File: config.mk
export PLATFORM = ihp-sg13g2
export DESIGN_NAME = axioma_adc_trigger
export DESIGN_NICKNAME = d
export VERILOG_FILES = /design/src/rtl/axioma_adc_pkg.sv /design/src/rtl/axioma_edge_det.sv /design/src/rtl/axioma_adc_trigger.sv
export SDC_FILE = /design/constraint.sdc
export NUM_CORES = 1
export LEC_CHECK = 0
export ABC_AREA = 1
export BUFFER_PORTS_ARGS = -buffer_cell sg13g2_buf_2
export CAP_MARGIN = 0
export CORE_MARGIN = 22
export CORE_UTILIZATION = 56
export CTS_CLUSTER_DIAMETER = 60
export DETAILED_ROUTE_END_ITERATION = 7
export PLACE_DENSITY = 0.95
export SLEW_MARGIN = 30
export SYNTH_ARGS = -nofsm -noshare
export SYNTH_HDL_FRONTEND = slang
export SYNTH_SLANG_ARGS = --single-unit
File: constraint.sdc
create_clock -name clk -period 2.1 [get_ports clk]
set_clock_uncertainty 0.05 [all_clocks]
set_input_delay 0.105 -clock clk [delete_from_list [all_inputs] [get_ports clk]]
set_output_delay 0.105 -clock clk [all_outputs]
set_load 0.01 [all_outputs]
File: src/rtl/axioma_adc_pkg.sv
// -----------------------------------------------------------------------------
// axioma_adc_pkg
// Shared definitions for the ADC subsystem: the ADTS trigger-source encodings
// (ATmega328P ADCSRB[2:0] compatible), the ADC register map addresses and the
// control-bit positions used by both the trigger unit and the ADC controller.
// -----------------------------------------------------------------------------
package axioma_adc_pkg;

   // Number of selectable auto-trigger sources.
   localparam int NUM_TRIG_SRC = 8;

   // ADTS encodings. The numeric value is also the bit index of the source
   // in the trigger unit's source vector.
   typedef enum logic [2:0] {
      ADTS_FREE  = 3'd0,   // free-running: retrigger on conversion complete
      ADTS_ACOMP = 3'd1,   // analog comparator
      ADTS_INT0  = 3'd2,   // external interrupt request 0
      ADTS_T0CMA = 3'd3,   // Timer/Counter0 compare match A
      ADTS_T0OVF = 3'd4,   // Timer/Counter0 overflow
      ADTS_T1CMB = 3'd5,   // Timer/Counter1 compare match B
      ADTS_T1OVF = 3'd6,   // Timer/Counter1 overflow
      ADTS_T1CAP = 3'd7    // Timer/Counter1 capture event
   } adts_e;

   // ADC register addresses in the data-memory I/O map.
   localparam logic [7:0] ADDR_ADCL   = 8'h78;
   localparam logic [7:0] ADDR_ADCH   = 8'h79;
   localparam logic [7:0] ADDR_ADCSRA = 8'h7A;
   localparam logic [7:0] ADDR_ADCSRB = 8'h7B;
   localparam logic [7:0] ADDR_ADMUX  = 8'h7C;
   localparam logic [7:0] ADDR_DIDR0  = 8'h7E;

   // Control-bit positions inside ADCSRA / ADCSRB.
   localparam int ADCSRA_ADEN  = 7;
   localparam int ADCSRA_ADSC  = 6;
   localparam int ADCSRA_ADATE = 5;
   localparam int ADCSRB_ADTS0 = 0;

endpackage : axioma_adc_pkg

File: src/rtl/axioma_edge_det.sv
// -----------------------------------------------------------------------------
// axioma_edge_det
// Per-bit rising-edge detector. Every bit keeps its own previous-value
// register, updated every cycle, so a bit only reports an edge on a genuine
// 0->1 transition of that same bit.
//
// Ports
//   clk      : system clock
//   reset_n  : asynchronous active-low reset (previous values cleared to 0)
//   din      : WIDTH level inputs
//   rise     : WIDTH combinational edge flags, rise[i] = din[i] & ~prev[i]
// -----------------------------------------------------------------------------
module axioma_edge_det #(
   parameter int WIDTH = 8
) (
   input  logic             clk,
   input  logic             reset_n,
   input  logic [WIDTH-1:0] din,
   output logic [WIDTH-1:0] rise
);

   logic [WIDTH-1:0] prev;

   // NOTE: clocked state uses non-blocking assignments so every register
   // samples pre-edge values, independent of process evaluation order.
   always_ff @(posedge clk or negedge reset_n) begin
      if (!reset_n) begin
         prev <= '0;
      end else begin
         prev <= din;
      end
   end

   assign rise = din & ~prev;

endmodule : axioma_edge_det

File: src/rtl/axioma_adc_trigger.sv
// -----------------------------------------------------------------------------
// axioma_adc_trigger
// ADC auto-trigger source unit. Selects one of eight trigger sources with
// ADTS, detects its rising edge, holds one pending request and issues a
// one-cycle registered start pulse to the ADC controller whenever the ADC is
// idle. Issued triggers are counted (wrapping); edges that arrive while a
// request is already pending are lost and counted as overruns (saturating).
//
// Ports
//   clk, reset_n  : system clock, asynchronous active-low reset
//   adts          : trigger source select (ADCSRB[2:0])
//   adate, aden   : auto-trigger enable, ADC enable; unit armed when both set
//   adc_busy      : ADC controller not idle
//   adc_done      : one-cycle conversion-complete pulse (free-running source)
//   acomp_out     : analog comparator output
//   int0_flag     : external interrupt 0 flag
//   tc0_compa     : Timer0 compare-match A flag
//   tc0_ovf       : Timer0 overflow flag
//   tc1_compb     : Timer1 compare-match B flag
//   tc1_ovf       : Timer1 overflow flag
//   tc1_capt      : Timer1 input-capture flag
//   ovr_clr       : one-cycle pulse clearing overrun and ovr_count
//   adc_trigger   : one-cycle registered start pulse to the ADC
//   pending       : a request is latched and not yet issued
//   overrun       : sticky lost-edge flag
//   ovr_count     : number of lost edges, saturating at all-ones
//   trig_count    : number of issued triggers, wrapping
// -----------------------------------------------------------------------------
module axioma_adc_trigger
   import axioma_adc_pkg::*;
#(
   parameter int CNT_W = 16,
   parameter int OVR_W = 8
) (
   input  logic             clk,
   input  logic             reset_n,
   input  logic [2:0]       adts,
   input  logic             adate,
   input  logic             aden,
   input  logic             adc_busy,
   input  logic             adc_done,
   input  logic             acomp_out,
   input  logic             int0_flag,
   input  logic             tc0_compa,
   input  logic             tc0_ovf,
   input  logic             tc1_compb,
   input  logic             tc1_ovf,
   input  logic             tc1_capt,
   input  logic             ovr_clr,
   output logic             adc_trigger,
   output logic             pending,
   output logic             overrun,
   output logic [OVR_W-1:0] ovr_count,
   output logic [CNT_W-1:0] trig_count
);

   // ---------------------------------------------------------------------
   // Source vector and edge detection
   // ---------------------------------------------------------------------
   logic [NUM_TRIG_SRC-1:0] src;
   logic [NUM_TRIG_SRC-1:0] rise;

   always_comb begin
      src             = '0;
      src[ADTS_FREE]  = adc_done;
      src[ADTS_ACOMP] = acomp_out;
      src[ADTS_INT0]  = int0_flag;
      src[ADTS_T0CMA] = tc0_compa;
      src[ADTS_T0OVF] = tc0_ovf;
      src[ADTS_T1CMB] = tc1_compb;
      src[ADTS_T1OVF] = tc1_ovf;
      src[ADTS_T1CAP] = tc1_capt;
   end

   // All eight detectors run every cycle, so switching adts onto a source
   // that is already high does not look like an edge.
   axioma_edge_det #(
      .WIDTH (NUM_TRIG_SRC)
   ) u_edge_det (
      .clk     (clk),
      .reset_n (reset_n),
      .din     (src),
      .rise    (rise)
   );

   // ---------------------------------------------------------------------
   // Request / issue decision
   // ---------------------------------------------------------------------
   logic armed;
   logic sel_edge;
   logic issue;
   logic lost_edge;
   logic pending_nxt;

   assign armed    = aden & adate;
   assign sel_edge = rise[adts];

   // adc_busy is only registered by the ADC the cycle after our pulse, so
   // the ~adc_trigger term forces at least one idle cycle between pulses.
   assign issue = armed & pending & ~adc_busy & ~adc_trigger;

   // An edge arriving while the held request is being issued simply
   // re-arms the request; only an edge that cannot be held is lost.
   assign lost_edge = armed & sel_edge & pending & ~issue;

   // NOTE: the default assignment first guarantees pending_nxt is driven on
   // every path, so no latch is inferred.
   always_comb begin
      pending_nxt = pending;
      if (!armed) begin
         pending_nxt = 1'b0;
      end else if (issue) begin
         pending_nxt = sel_edge;
      end else if (sel_edge) begin
         pending_nxt = 1'b1;
      end
   end

   always_ff @(posedge clk or negedge reset_n) begin
      if (!reset_n) begin
         pending     <= 1'b0;
         adc_trigger <= 1'b0;
         trig_count  <= '0;
      end else begin
         pending     <= pending_nxt;
         adc_trigger <= issue;
         if (issue) begin
            trig_count <= trig_count + CNT_W'(1);
         end
      end
   end

   // ---------------------------------------------------------------------
   // Overrun tracking; a clear in the same cycle as a loss wins.
   // ---------------------------------------------------------------------
   always_ff @(posedge clk or negedge reset_n) begin
      if (!reset_n) begin
         overrun   <= 1'b0;
         ovr_count <= '0;
      end else if (ovr_clr) begin
         overrun   <= 1'b0;
         ovr_count <= '0;
      end else if (lost_edge) begin
         overrun <= 1'b1;
         if (ovr_count != {OVR_W{1'b1}}) begin
            ovr_count <= ovr_count + OVR_W'(1);
         end
      end
   end

endmodule : axioma_adc_trigger

== After elaboration in Yosys (flattened, before gate mapping) ==
Index checks and enable logic that the tools add are counted.
W data, S select, Z words.

* Bits in registers: 35
* Bits in latches: 0
* Memory bits (writable): 0
* ROM bits: 0
* Output and inout port bits: 27
* Memories kept: 0

* Add/subtract/negate cells: 2
* Multipliers: 0
* Div/mod/pow operators: 0
* Magnitude comparators: 1
* Eq/ne operators: 2
* Shift-type cells: 0
* Multiplexer cells: 10
* Bitwise logic cells: 12
* Reductions and logical operators: 3

{| class="wikitable"
|+ Operators by type and width
! operator !! count
|-
| $mux W8 || 3
|-
| $add A16 B1 Y16 const B || 1
|-
| $add A8 B1 Y8 const B || 1
|-
| $and A8 B8 Y8 || 1
|-
| $ne A8 B8 Y1 const B || 1
|-
| $not A8 Y8 || 1
|-
| $and A1 B1 Y1 || 7
|-
| $mux W1 || 6
|-
| $lt A3 B4 Y1 const B || 1
|-
| $reduce_bool A2 Y1 || 2
|-
| $bmux W1 S3 || 1
|-
| $ne A3 B1 Y1 const B || 1
|-
| $not A1 Y1 || 3
|-
| $reduce_and A2 Y1 || 1
|}

== Logic depth before layout (Yosys ltp) ==
Gate-level depths: netlist (run 1).

* Word-level depth: 9
* Gate-level depth with buffers: 11
* Depth with buffers taken out: 11

== Cells and area by module ==
A second synthesis (run 1) with hierarchy kept.

* Cells, all modules: 168
* Area total of the unflattened synthesis: 2877.6 um^2

{| class="wikitable"
|+ Modules (own cells, without submodules)
! module !! times used !! cells an instance !! area an instance (um^2)
|-
| axioma_adc_trigger || 1 || 144 || 2340.6
|-
| axioma_edge_det || 1 || 24 || 537.1
|}

== Worst setup path before layout (run 1) ==
No wires, ideal clock.

* Path type: register -> register
* Start: register trig_count[0]
* End: register trig_count[15]
* Setup time: 0.123 ns
* Arrival time: 1.211 ns
* Setup slack: 0.716 ns
* Cell stages (with the launch flop): 9
* Path buffers: 0
* Period minus slack after synthesis: 1.384 ns
* Cells stage by stage: dfrbpq_1 > nand2_1 > nor3_1 > nand4_1 > nor3_2 > nand3_1 > nor3_2 > nand3_1 > xnor2_1

* Word-level cells in the longest chain between the ends: 1

{| class="wikitable"
|+ Ends and longest elaborated chain
! item !! line !! RTL
|-
| start, declared || axioma_adc_trigger.sv:54 || <nowiki>output logic [CNT_W-1:0] trig_count</nowiki>
|-
| start signal, assigned || axioma_adc_trigger.sv:128 || <nowiki>trig_count <= trig_count + CNT_W'(1);</nowiki>
|-
| $add A16 B1 Y16 || axioma_adc_trigger.sv:128 ||
|}

Every way passes these cells.
A chain may end at the register's enable or synchronous reset.

== Final worst setup path (run 1) ==
Same ends and word-level chain as after synthesis.

==> results.md, run 1 <==
- Compound-Gate Fraction of Synth Area: 6.20%
- Final Max Slew Viols: 0
- Overflow left after global routing: 0
- Syn nets: 158
- Height of the chip: 113 microns
- Initial antenna violation count: 0
- Max H-tree Level: 3
- Run status: finished, final reports clean
- Area of the core region: 4700 sq um
- Most used DFF post-synth: dfrbpq_1
- Dominant combinational cell family by area after synthesis: simple AND/OR/NAND/NOR gates
- Initial Utilization: 57.3%
- Layout Utilization: 71.8%
- Layout cell share with drive strength beyond 1: 26.4%
- Leak: 104 nW
- Largest net degree at the start of global routing: 9
- Total number of clock tree sinks: 35
- Fill cell total of the finished layout: 205
- Xor-xnor portion of the synthesized cell area: 5.39%
- Mean area per synthesized cell: 19.1 sq um
- Worst voltage drop across the vdd grid: 0.00310 V
- Violation count after the first detailed-routing iteration: 63
- Largest area contributor in the netlist: dfrbpq_1
- Pre-Repair DR Iteration Count: 4
- Clock insertion delay at the later pin of the skew report: 0.23 ns
- Via-per-instance ratio: 5.58
- Crit path kind: register to register
- Total I/O pin count: 44
- Total Nets Final: 226
- PortBufs: 43
- Cell Count, Final, Fillers Out: 212
- Seq/Total Area, Yosys: 63.6%
- Final cycle utilization of the critical path: 79.6%
- Hold Vio Cnt, Final: 0
- Total via count after detailed routing: 1182
- Data arrival time of the critical path: 1.74 ns
- Placed insts: 189
- Synth cell count leaders: dfrbpq_1, inv_1, a21oi_1, nor2_1, nand2_1
- Quantity of hold-fixing buffers added after cts: 9
- Worst max-slew margin expressed relative to the limit: 88.2%
- Unrepaired setup endpoints after global routing: false
- Simple logic cell fraction of the synthesized area: 21.1%
- Hold crit path type: primary input to async pin
- Overall routing resource usage: 6.01%
- Synth cell types: 19
- Number of core rows: 18
- Area enclosed by the die boundary: 12900 sq um
- FF+latch count, synth: 35
- Fmax achieved: 598 MHz
- Gate count of the mapped netlist: 141
- Netlist Area Pre-Place: 2690 sq um
- Critical Path Source Type: register
- Root buffer cell: buf_2
- Number of global-route vias before repair: 1202
- Total half-perimeter wirelength after legalization and detailed placement: 4150 microns
- Minimum period implied by the final worst setup slack: 1.67 ns
- Number of nets with antenna violations after routing: 0
- Number of failing setup endpoints in the final timing report: 0
- Final wirelength: 5290 microns
- Ant diodes: 0
- Count of max-cap constraint violations: 0
- Remaining design rule violation count: 0
- Inserted Clock Buffers: 9
- TritonCTS clock tree: done
- Clock Pin Slew Worst Setup and Hold Paths: 0.05 ns
- Dominant cells by area after synthesis: dfrbpq_1, nand3b_1, a21oi_1
- Horizontal extent of the die: 113 microns
- WP data required: 2.17 ns
- Measured slew at the worst slew-check pin: 0.296 ns
- Cell Pwr Density: 367 nW/um^2
- Area share of the leading cell type in the synthesized netlist: 63.6%
- Number of max-fanout violations in the final report: 0
- Critical path endpoint category: register
- CTS max path bufs: 2
- Routability congestion estimate from global placement: 0.500
- Post-route setup TNS: 0 ns
- Fraction of synthesized area in multiplexers: 0%
- Number of buffers inserted by post-CTS setup repair: 0
- Count leader, synth: dfrbpq_1
- Routed wirelength normalized by instance count: 24.9 microns
- Largest fanout on the critical path: 6
- Cells resized by post-CTS repair: 0
- Yosys Warn Count: 1
- Global-route wire length before repair: 8170 microns
- Layout Area Growth over Synthesis: 25.3%
- Tap cells: 0
- Overall Power: 1.24 mW
final cells by class:
cell class,instances,area (sq um),share of cell area (%)
Multi-Input combinational cell,88,880,26.1
Timing Repair Buffer,57,573,17.0
Clock inverter,5,27.2,0.806
Sequential cell,35,1710,50.8
Clock buffer,9,81.6,2.42
Inverter,18,99.8,2.96
worst max-delay path, stage by stage, from the launching register on:
cell and delay (ns):
dfrbpq_1 0.25, nand2_1 0.07, nor3_1 0.10, nand4_1 0.19, nor3_2 0.20, nand3_1 0.26, nor3_2 0.20, nand3_1 0.14
xnor2_1 0.11
state kept, by name, indices dropped and copies added (netlist names):
register	count
adc_trigger	1
trig_count	16
overrun	1
pending	1
u_edge_det.prev	8
ovr_count	8
kinds of logic after synthesis:
kind of cell	count (synthesis)
flip-flops	35
XOR/XNOR	10
AND/OR/NAND/NOR	60
buffers and inverters	18
AO/OA/AOI/OAI	18
routing by layer:
metal | up-vias | track usage (%) | wire, microns
Metal1 | 631 | - | -
Metal2 | 534 | 17.1 | 3200
Metal3 | 17 | 8.19 | 2000
Metal4 | 0 | 0 | 84
Metal5 | - | 0 | 0
layout by cell type, fill, tap and decap left out:
master and n:
o21ai_1 5, nor3_2 2, xor2_1 3, a21oi_1 12, buf_1 5, nand3_1 9, dlygate4sd3_1 9, nand2b_1 1
nand2_1 11, buf_2 52, and3_1 2, nand4_1 3, nor2b_1 6, nand2_2 1, xnor2_1 7, inv_2 1
nor2_1 12, inv_1 22, a21o_1 1, dfrbpq_1 35, nand3b_1 10, nor3_1 3
path summary, 6_finish.rpt:
| kind | from | to | slack, ns | depth (start not counted) |
|---|---|---|---|---|
| hold / removal | reset_n | u_edge_det.prev[3]$_DFF_PN0_ | 0.02 | 1 |
| min in group clk | aden | pending$_DFFE_PN0P_ | 0.09 | 4 |
| setup / recovery | trig_count[0]$_DFFE_PN0P_ | trig_count[15]$_DFFE_PN0P_ | 0.43 | 8 |
| max in group asynchronous | reset_n | ovr_count[2]$_DFFE_PN0P_ | 1.45 | 3 |
| hold reg to reg | trig_count[15]$_DFFE_PN0P_ | trig_count[15]$_DFFE_PN0P_ | 0.24 | 1 |
| setup reg to reg | trig_count[0]$_DFFE_PN0P_ | trig_count[15]$_DFFE_PN0P_ | 0.43 | 8 |
report_power, final:
group	internal (mW)	total (mW)	switching, mW
Clock	0.0915	0.240	0.148
Sequential	0.914	0.928	0.0139
Combinational	0.0374	0.0729	0.0355
Total	1.04	1.24	0.198
metrics by stage:
stage / cell area, sq um / setup slack, ns / hold WS, ns
2_1_floorplan: 2690 / 0.716 / 0.0872
3_3_place_gp: 3120 / 0.646 / 0.152
3_5_place_dp: 3120 / 0.506 / 0.152
4_1_cts: 3380 / 0.443 / 0.00620
5_1_grt: 3380 / 0.303 / 0.00670
6_report: 3380 / 0.428 / 0.0219
Power figures use the tool's default switching activity.
==> run 2: changes to the inputs <==
--- a/config.mk
+++ b/config.mk
@@ -9,10 +9,10 @@
 export BUFFER_PORTS_ARGS = -buffer_cell sg13g2_buf_2
 export CAP_MARGIN = 0
 export CORE_MARGIN = 22
-export CORE_UTILIZATION = 56
+export CORE_UTILIZATION = 47
 export CTS_CLUSTER_DIAMETER = 60
 export DETAILED_ROUTE_END_ITERATION = 7
-export PLACE_DENSITY = 0.95
+export PLACE_DENSITY = 0.87
 export SLEW_MARGIN = 30
 export SYNTH_ARGS = -nofsm -noshare
 export SYNTH_HDL_FRONTEND = slang
==> constraint.sdc (replaced) <==
create_clock -name clk -period 1.4 [get_ports clk]
set_clock_uncertainty 0.05 [all_clocks]
set_input_delay 0.07 -clock clk [delete_from_list [all_inputs] [get_ports clk]]
set_output_delay 0.07 -clock clk [all_outputs]
set_load 0.01 [all_outputs]
==> results.md, run 2 (synthesis results as in run 1) <==
- Run status: finished, final reports clean
- Violation count after the first detailed-routing iteration: 38 (-40%)
- Largest net degree at the start of global routing: 9 (unchanged)
- Overflow left after global routing: 0 (unchanged)
- Metal3 wirelength from detailed routing: 2070 microns (+3.6%)
- Layout Utilization: 66.2% (-5.6 points)
- Data arrival time of the critical path: 1.37 ns (-0.37 ns)
- Total internal power: 1.69 mW (+62%)
- Count of max-cap constraint violations: 0 (unchanged)
- Most frequent standard cell in the layout excluding fill and tap cells: buf_2
- Root buffer cell: buf_4
- Horizontal extent of the die: 120 microns (+5.6%)
- Total via count after detailed routing: 1172 (-0.85%)
- Largest fanout on the critical path: 5 (-1)
- Max H-tree Level: 3 (unchanged)
- Combined buffer and inverter count along the critical path: 0 (unchanged)
- Height of the chip: 120 microns (+5.6%)
- Ant diodes: 0 (unchanged)
- Inserted Clock Buffers: 9 (unchanged)
- Layout cell share with drive strength beyond 1: 29.8% (+3.4 points)
- Measured slew at the worst slew-check pin: 0.214 ns (-0.0817 ns)
- Number of failing setup endpoints in the final timing report: 0 (unchanged)
- Clock Pin Slew Worst Setup and Hold Paths: 0.04 ns (about the same)
- CTS max path bufs: 2 (unchanged)
- Leak: 137 nW (+31%)
- Number of core rows: 19 (+1)
- Total number of clock tree sinks: 35 (unchanged)
- Reg2reg start: trig_count[1]$_DFFE_PN0P_
- Global-route wire length before repair: 7680 microns (-6.1%)
- PortBufs: 43 (unchanged)
- Minimum period implied by the final worst setup slack: 1.31 ns (-0.357 ns)
- Final wirelength: 5060 microns (-4.3%)
- Hold crit path type: primary input to register
- Master of the slowest instance on the critical path: dfrbpq_2
- Launch point of the worst hold path: aden
- Worst max-slew margin expressed relative to the limit: 91.5% (+3.3 points)
- Top library cells by usage in the layout, fill and taps aside: buf_2, dfrbpq_1, inv_1, buf_1
- Setup slack of the worst register-to-register path: 0.09 ns (-0.34 ns)
- Regs by FF count: trig_count: 16 flops, ovr_count: 8 flops, u_edge_det.prev: 8 flops
- Post-route setup TNS: 0 ns (unchanged)
- Largest register by flop count: trig_count
- Proportion of power drawn by the clock network: 23.6% (+4.3 points)
- Total half-perimeter wirelength after legalization and detailed placement: 3950 microns (-4.8%)
- GRT Metal4 Usage: 0% (unchanged)
- Final Max Slew Viols: 0 (unchanged)
- First element of the critical path: trig_count[1]$_DFFE_PN0P_
- Crit-path most repeated cell: nor3_2
- Fmax achieved: 761 MHz (+27%)
- Max FFs per register: 16 (unchanged)
- Amount of wire on Metal4 after detailed routing: 34 microns (-60%)
- Layout Area Growth over Synthesis: 33.0%
- Metal3 capacity usage during global routing: 7.71% (-0.47 points)
- Delay of the slowest cell on the worst path: 0.20 ns (-0.06 ns)
- Initial antenna violation count: 0 (unchanged)
- TritonCTS clock tree: done
- Area enclosed by the die boundary: 14300 sq um (+12%)
- Fill cell total of the finished layout: 267 (+30%)
- Remaining design rule violation count: 0 (unchanged)
- Number of global-route vias before repair: 1235 (+2.7%)
- Proportion of power drawn by flip-flops and latches: 69.7% (-5.1 points)
- Crit path max-delay family: simple AND/OR/NAND/NOR gates
- Area of the core region: 5410 sq um (+15%)
- Sw frac: 15.2% (-0.69 points)
- Pre-Repair DR Iteration Count: 4 (unchanged)
- Critical Path Source Type: register
- Net load switching power: 0.305 mW (+54%)
- Routed wirelength normalized by instance count: 22.2 microns (-11%)
- Cell Pwr Density: 558 nW/um^2 (+52%)
- Number of max-fanout violations in the final report: 0 (unchanged)
- Worst path cell trace: nand2_2 > nor3_2 > nand4_1 > nor3_2 > nand3_1 > nor3_2 > nand3_1 > xnor2_1
- Critical path endpoint category: register
- Clock insertion delay at the later pin of the skew report: 0.22 ns (about the same)
- Combinational cell fraction of total power: 6.7% (+0.8 points)
- Routability congestion estimate from global placement: 0.509 (+1.9%)
- Hold Vio Cnt, Final: 0 (unchanged)
- Final cycle utilization of the critical path: 93.9% (+14 points)
- Wire length on Metal2: 2920 microns (-8.7%)
- Most congested layer reported by global routing: Metal2
- Routing usage on Metal2: 13.5% (-3.6 points)
- Crit path kind: register to register
- Worst voltage drop across the vdd grid: 0.00564 V (+82%)
- Overall routing resource usage: 5.11% (-0.90 points)
- Tap cells: 0 (unchanged)
- Via-per-instance ratio: 5.14 (-7.8%)
- Total Nets Final: 242 (+7.1%)
- WP data required: 1.46 ns (-0.71 ns)
- Initial Utilization: 49.8% (-7.5 points)
- Number of nets with antenna violations after routing: 0 (unchanged)
- Total I/O pin count: 44 (unchanged)
-- run 2: changes by cell type in the layout (fill, tap and decap cells not counted), moves of 2 or more --
cell | before | now
buf_1 | 5 | 19
buf_2 | 52 | 44
buf_4 | 0 | 9
dfrbpq_1 | 35 | 30
dfrbpq_2 | 0 | 5
inv_1 | 22 | 20
inv_2 | 1 | 3
nand2_1 | 11 | 9
nand2_2 | 1 | 3
-- run 2: power groups by stage --
stage / logic (mW) / registers, mW / clock network (mW)
floorplan: 0.0275 / 1.42 / 0
global placement: 0.114 / 1.40 / 0
CTS: 0.134 / 1.39 / 0.482
detailed placement: 0.117 / 1.40 / 0
global route: 0.149 / 1.39 / 0.521
finish: 0.134 / 1.39 / 0.472
-- run 2: final cells by class --
type,instances,area (sq um),area share [%]
Inverter,18,103,2.89
Multi-Input combinational cell,88,898,25.1
Clock buffer,9,131,3.65
Timing Repair Buffer,73,700,19.5
Clock inverter,5,27.2,0.759
Sequential cell,35,1720,48.1
-- run 2: path summary, 6_finish.rpt --
kind | to | depth (start not counted)
worst min-delay path | pending$_DFFE_PN0P_ | 4
max in group asynchronous | trig_count[15]$_DFFE_PN0P_ | 4
min in group asynchronous | trig_count[10]$_DFFE_PN0P_ | 2
worst min register to register | trig_count[15]$_DFFE_PN0P_ | 1
worst max-delay path | trig_count[15]$_DFFE_PN0P_ | 8
worst max register to register | trig_count[15]$_DFFE_PN0P_ | 8
-- run 2: worst register-to-register path, stage by stage (launching register included) --
cell and delay [ns]:
dfrbpq_2 0.20, nand2_2 0.06, nor3_2 0.07, nand4_1 0.16, nor3_2 0.13, nand3_1 0.13
nor3_2 0.17, nand3_1 0.13, xnor2_1 0.10
-- run 2: timing repair --
item                                    4_1_cts  5_1_grt
endpoints found under the hold margin        12        4
setup buffers                                 0        6
hold buffers                                  9        1
endpoints found under the setup margin        0       10
gates resized for setup                       0       11
-- run 2: routing by layer --
metal	vias up	part of all wire, %
Metal2	494	58
Metal5	-	0.55
Metal1	663	-
Metal3	13	41
Metal4	2	0.67
-- run 2: stage by stage --
| step | area [sq um] | power (mW) | hold WS (ns) | setup WS [ns] | std cells |
|---|---|---|---|---|---|
| 2_1_floorplan | 2690 | 1.44 | 0.0522 | 0.0162 | 141 |
| 3_3_place_gp | 3190 | 1.51 | 0.120 | 0.0898 | 198 |
| 3_5_place_dp | 3190 | 1.52 | 0.119 | 0.0416 | 198 |
| 4_1_cts | 3490 | 2.00 | 0.00413 | 0.0178 | 221 |
| 5_1_grt | 3580 | 2.06 | 0.0528 | -0.00994 | 228 |
| 6_report | 3580 | 2.00 | 0.0562 | 0.0853 | 228 |
==> run 3: changes to the inputs <==
--- a/config.mk
+++ b/config.mk
@@ -8,6 +8,7 @@
 export ABC_AREA = 1
 export BUFFER_PORTS_ARGS = -buffer_cell sg13g2_buf_2
 export CAP_MARGIN = 0
+export CORE_ASPECT_RATIO = 1.25
 export CORE_MARGIN = 22
 export CORE_UTILIZATION = 47
 export CTS_CLUSTER_DIAMETER = 60
==> results.md, run 3 (synthesis results as in run 1) <==
- Root buffer cell: buf_4
- Tap cells: 0 (unchanged)
- Metal3 wirelength from detailed routing: 1940 microns (-6.5%)
- Routed wirelength normalized by instance count: 22.6 microns (+1.8%)
- Wire length on Metal2: 3120 microns (+6.7%)
- Cell Pwr Density: 560 nW/um^2 (+0.46%)
- Number of nets with antenna violations after routing: 0 (unchanged)
- Overflow left after global routing: 0 (unchanged)
- Horizontal extent of the die: 112 microns (-6.7%)
- Initial Utilization: 48.2% (-1.6 points)
- Proportion of power drawn by the clock network: 23.7% (about the same)
- Global-route wire length before repair: 7490 microns (-2.4%)
- Max FFs per register: 16 (unchanged)
- Critical path endpoint category: register
- Total internal power: 1.69 mW (-0.26%)
- Remaining design rule violation count: 0 (unchanged)
- Unrepaired setup endpoints after global routing: true
- TritonCTS clock tree: done
- Fill cell total of the finished layout: 276 (+3.4%)
- Number of failing setup endpoints in the final timing report: 0 (unchanged)
- Leak: 149 nW (+9.1%)
- Count of max-cap constraint violations: 0 (unchanged)
- Run status: finished, final reports clean
- Total I/O pin count: 44 (unchanged)
- Layout Utilization: 63.7% (-2.5 points)
- First element of the critical path: trig_count[3]$_DFFE_PN0P_
- Largest net degree at the start of global routing: 9 (unchanged)
- Area enclosed by the die boundary: 14400 sq um (+0.29%)
- Pre-Repair DR Iteration Count: 4 (unchanged)
- Combinational cell fraction of total power: 6.7% (about the same)
- Cell Count, Final, Fillers Out: 227 (-0.44%)
- Amount of wire on Metal4 after detailed routing: 72 microns (+110%)
- Master of the slowest instance on the critical path: dfrbpq_2
- Net load switching power: 0.306 mW (+0.40%)
- Final instance area: 3560 sq um (-0.61%)
- Crit path max-delay family: simple AND/OR/NAND/NOR gates
- Hold Vio Cnt, Final: 0 (unchanged)
- Initial antenna violation count: 0 (unchanged)
- Top library cells by usage in the layout, fill and taps aside: buf_2, dfrbpq_1, inv_1, buf_1
- Placed insts: 198 (unchanged)
- Layout cell share with drive strength beyond 1: 29.1% (-0.75 points)
- Reg2reg start: trig_count[3]$_DFFE_PN0P_
- Worst slack at placement: 0.0579 ns (+0.0162 ns)
- Routability congestion estimate from global placement: 0.506 (-0.55%)
- Data arrival time of the critical path: 1.42 ns (+0.05 ns)
- Final cycle utilization of the critical path: 98.1% (+4.2 points)
- Via-per-instance ratio: 5.27 (+2.5%)
- Height of the chip: 129 microns (+7.5%)
- PortBufs: 43 (unchanged)
- Most frequent standard cell in the layout excluding fill and tap cells: buf_2
- Largest fanout on the critical path: 4 (-1)
- Overall Power: 2.00 mW (-0.15%)
- Number of max-fanout violations in the final report: 0 (unchanged)
- Violation count after the first detailed-routing iteration: 51 (+34%)
- Number of core rows: 22 (+3)
- Area of the core region: 5590 sq um (+3.3%)
- Max H-tree Level: 3 (unchanged)
- Layout Area Growth over Synthesis: 32.2%
- WP data required: 1.44 ns (-0.02 ns)
- Regs by FF count: trig_count: 16 flops, ovr_count: 8 flops, u_edge_det.prev: 8 flops
- Total number of clock tree sinks: 35 (unchanged)
- Number of global-route vias before repair: 1225 (-0.81%)
- Worst voltage drop across the vdd grid: 0.00325 V (-42%)
- Overall routing resource usage: 4.98% (-0.13 points)
- Ant diodes: 0 (unchanged)
- Worst path cell trace: inv_2 > nor3_2 > nand4_1 > nor3_2 > nand3_1 > nor3_2 > buf_2 > nand2_2 > nor2_1 > a21oi_1
- Sw frac: 15.3% (+0.085 points)
- Worst max-slew margin expressed relative to the limit: 92.1% (+0.62 points)
- Minimum period implied by the final worst setup slack: 1.37 ns (+0.0586 ns)
- Combined buffer and inverter count along the critical path: 2 (+2)
- Crit-path most repeated cell: nor3_2
- Total via count after detailed routing: 1196 (+2.0%)
- Clock Pin Slew Worst Setup and Hold Paths: 0.04 ns (about the same)
- Critical Path Source Type: register
- Total Nets Final: 241 (-0.41%)
- Inserted Clock Buffers: 9 (unchanged)
- CTS max path bufs: 2 (unchanged)
- Largest register by flop count: trig_count
- Clock insertion delay at the later pin of the skew report: 0.21 ns (about the same)
- Proportion of power drawn by flip-flops and latches: 69.6% (about the same)
- Min setup slack post-route: 0.0267 ns (-0.0586 ns)
- Hold crit path type: primary input to async pin
- Final wirelength: 5130 microns (+1.4%)
- Measured slew at the worst slew-check pin: 0.198 ns (-0.0157 ns)
- Total half-perimeter wirelength after legalization and detailed placement: 3930 microns (-0.45%)
- Dpl cell area: 3190 sq um (about the same)
- Crit path kind: register to register
- Final Max Slew Viols: 0 (unchanged)
- Delay of the slowest cell on the worst path: 0.20 ns (about the same)
- Fmax achieved: 728 MHz (-4.3%)
-- run 3: changes by cell type in the layout (fill, tap and decap cells not counted) --
cell and change:
nor2b_2 -1, dfrbpq_2 -1, nor2b_1 +1, dlygate4sd3_1 -1, dfrbpq_1 +1
-- run 3: layout make-up --
| class | instances | area, sq um | share of cell area [%] |
|---|---|---|---|
| clock buffers | 9 | 131 | 3.67 |
| flip-flops and latches | 35 | 1720 | 48.3 |
| multi-input cells | 88 | 894 | 25.1 |
| repair buffers | 72 | 684 | 19.2 |
| clock inverters | 5 | 27.2 | 0.764 |
| inverters | 18 | 103 | 2.90 |
-- run 3: what timing repair did --
item                                    4_1_cts  5_1_grt
resized for setup                             0       10
setup buffers                                 0        6
endpoints found under the setup margin        0        9
endpoints found under the hold margin        12        0
hold buffers                                  9        0
-- run 3: per-layer routing --
| layer | global-route usage, % | part of all wire, % | vias up |
|---|---|---|---|
| Metal5 | 0 | 0 | - |
| Metal4 | 0 | 1.4 | 0 |
| Metal3 | 6.77 | 38 | 9 |
| Metal2 | 14.3 | 61 | 525 |
| Metal1 | - | - | 662 |
-- run 3: worst paths after layout --
check	to	slack [ns]	cells after the start
hold reg to reg	trig_count[15]$_DFFE_PN0P_	0.22	1
setup reg to reg	trig_count[14]$_DFFE_PN0P_	0.03	10
hold / removal	u_edge_det.prev[6]$_DFF_PN0_	0.04	1
min in group clk	pending$_DFFE_PN0P_	0.08	4
max in group asynchronous	trig_count[8]$_DFFE_PN0P_	0.86	3
setup / recovery	trig_count[14]$_DFFE_PN0P_	0.03	10
-- run 3: power groups by stage --
| stage | clock network (mW) | registers, mW | logic [mW] |
|---|---|---|---|
| final | 0.473 | 1.39 | 0.133 |
| after global placement | 0 | 1.40 | 0.113 |
| after detailed placement | 0 | 1.40 | 0.115 |
| after global routing | 0.517 | 1.39 | 0.146 |
| after CTS | 0.481 | 1.39 | 0.131 |
| after floorplan | 0 | 1.42 | 0.0275 |
-- run 3: metrics by stage --
step | hold slack, ns | setup TNS (ns)
6_report | 0.0374 | 0
2_1_floorplan | 0.0522 | 0
5_1_grt | 0.0260 | -0.240
3_5_place_dp | 0.119 | 0
3_3_place_gp | 0.117 | 0
4_1_cts | 0.0324 | 0
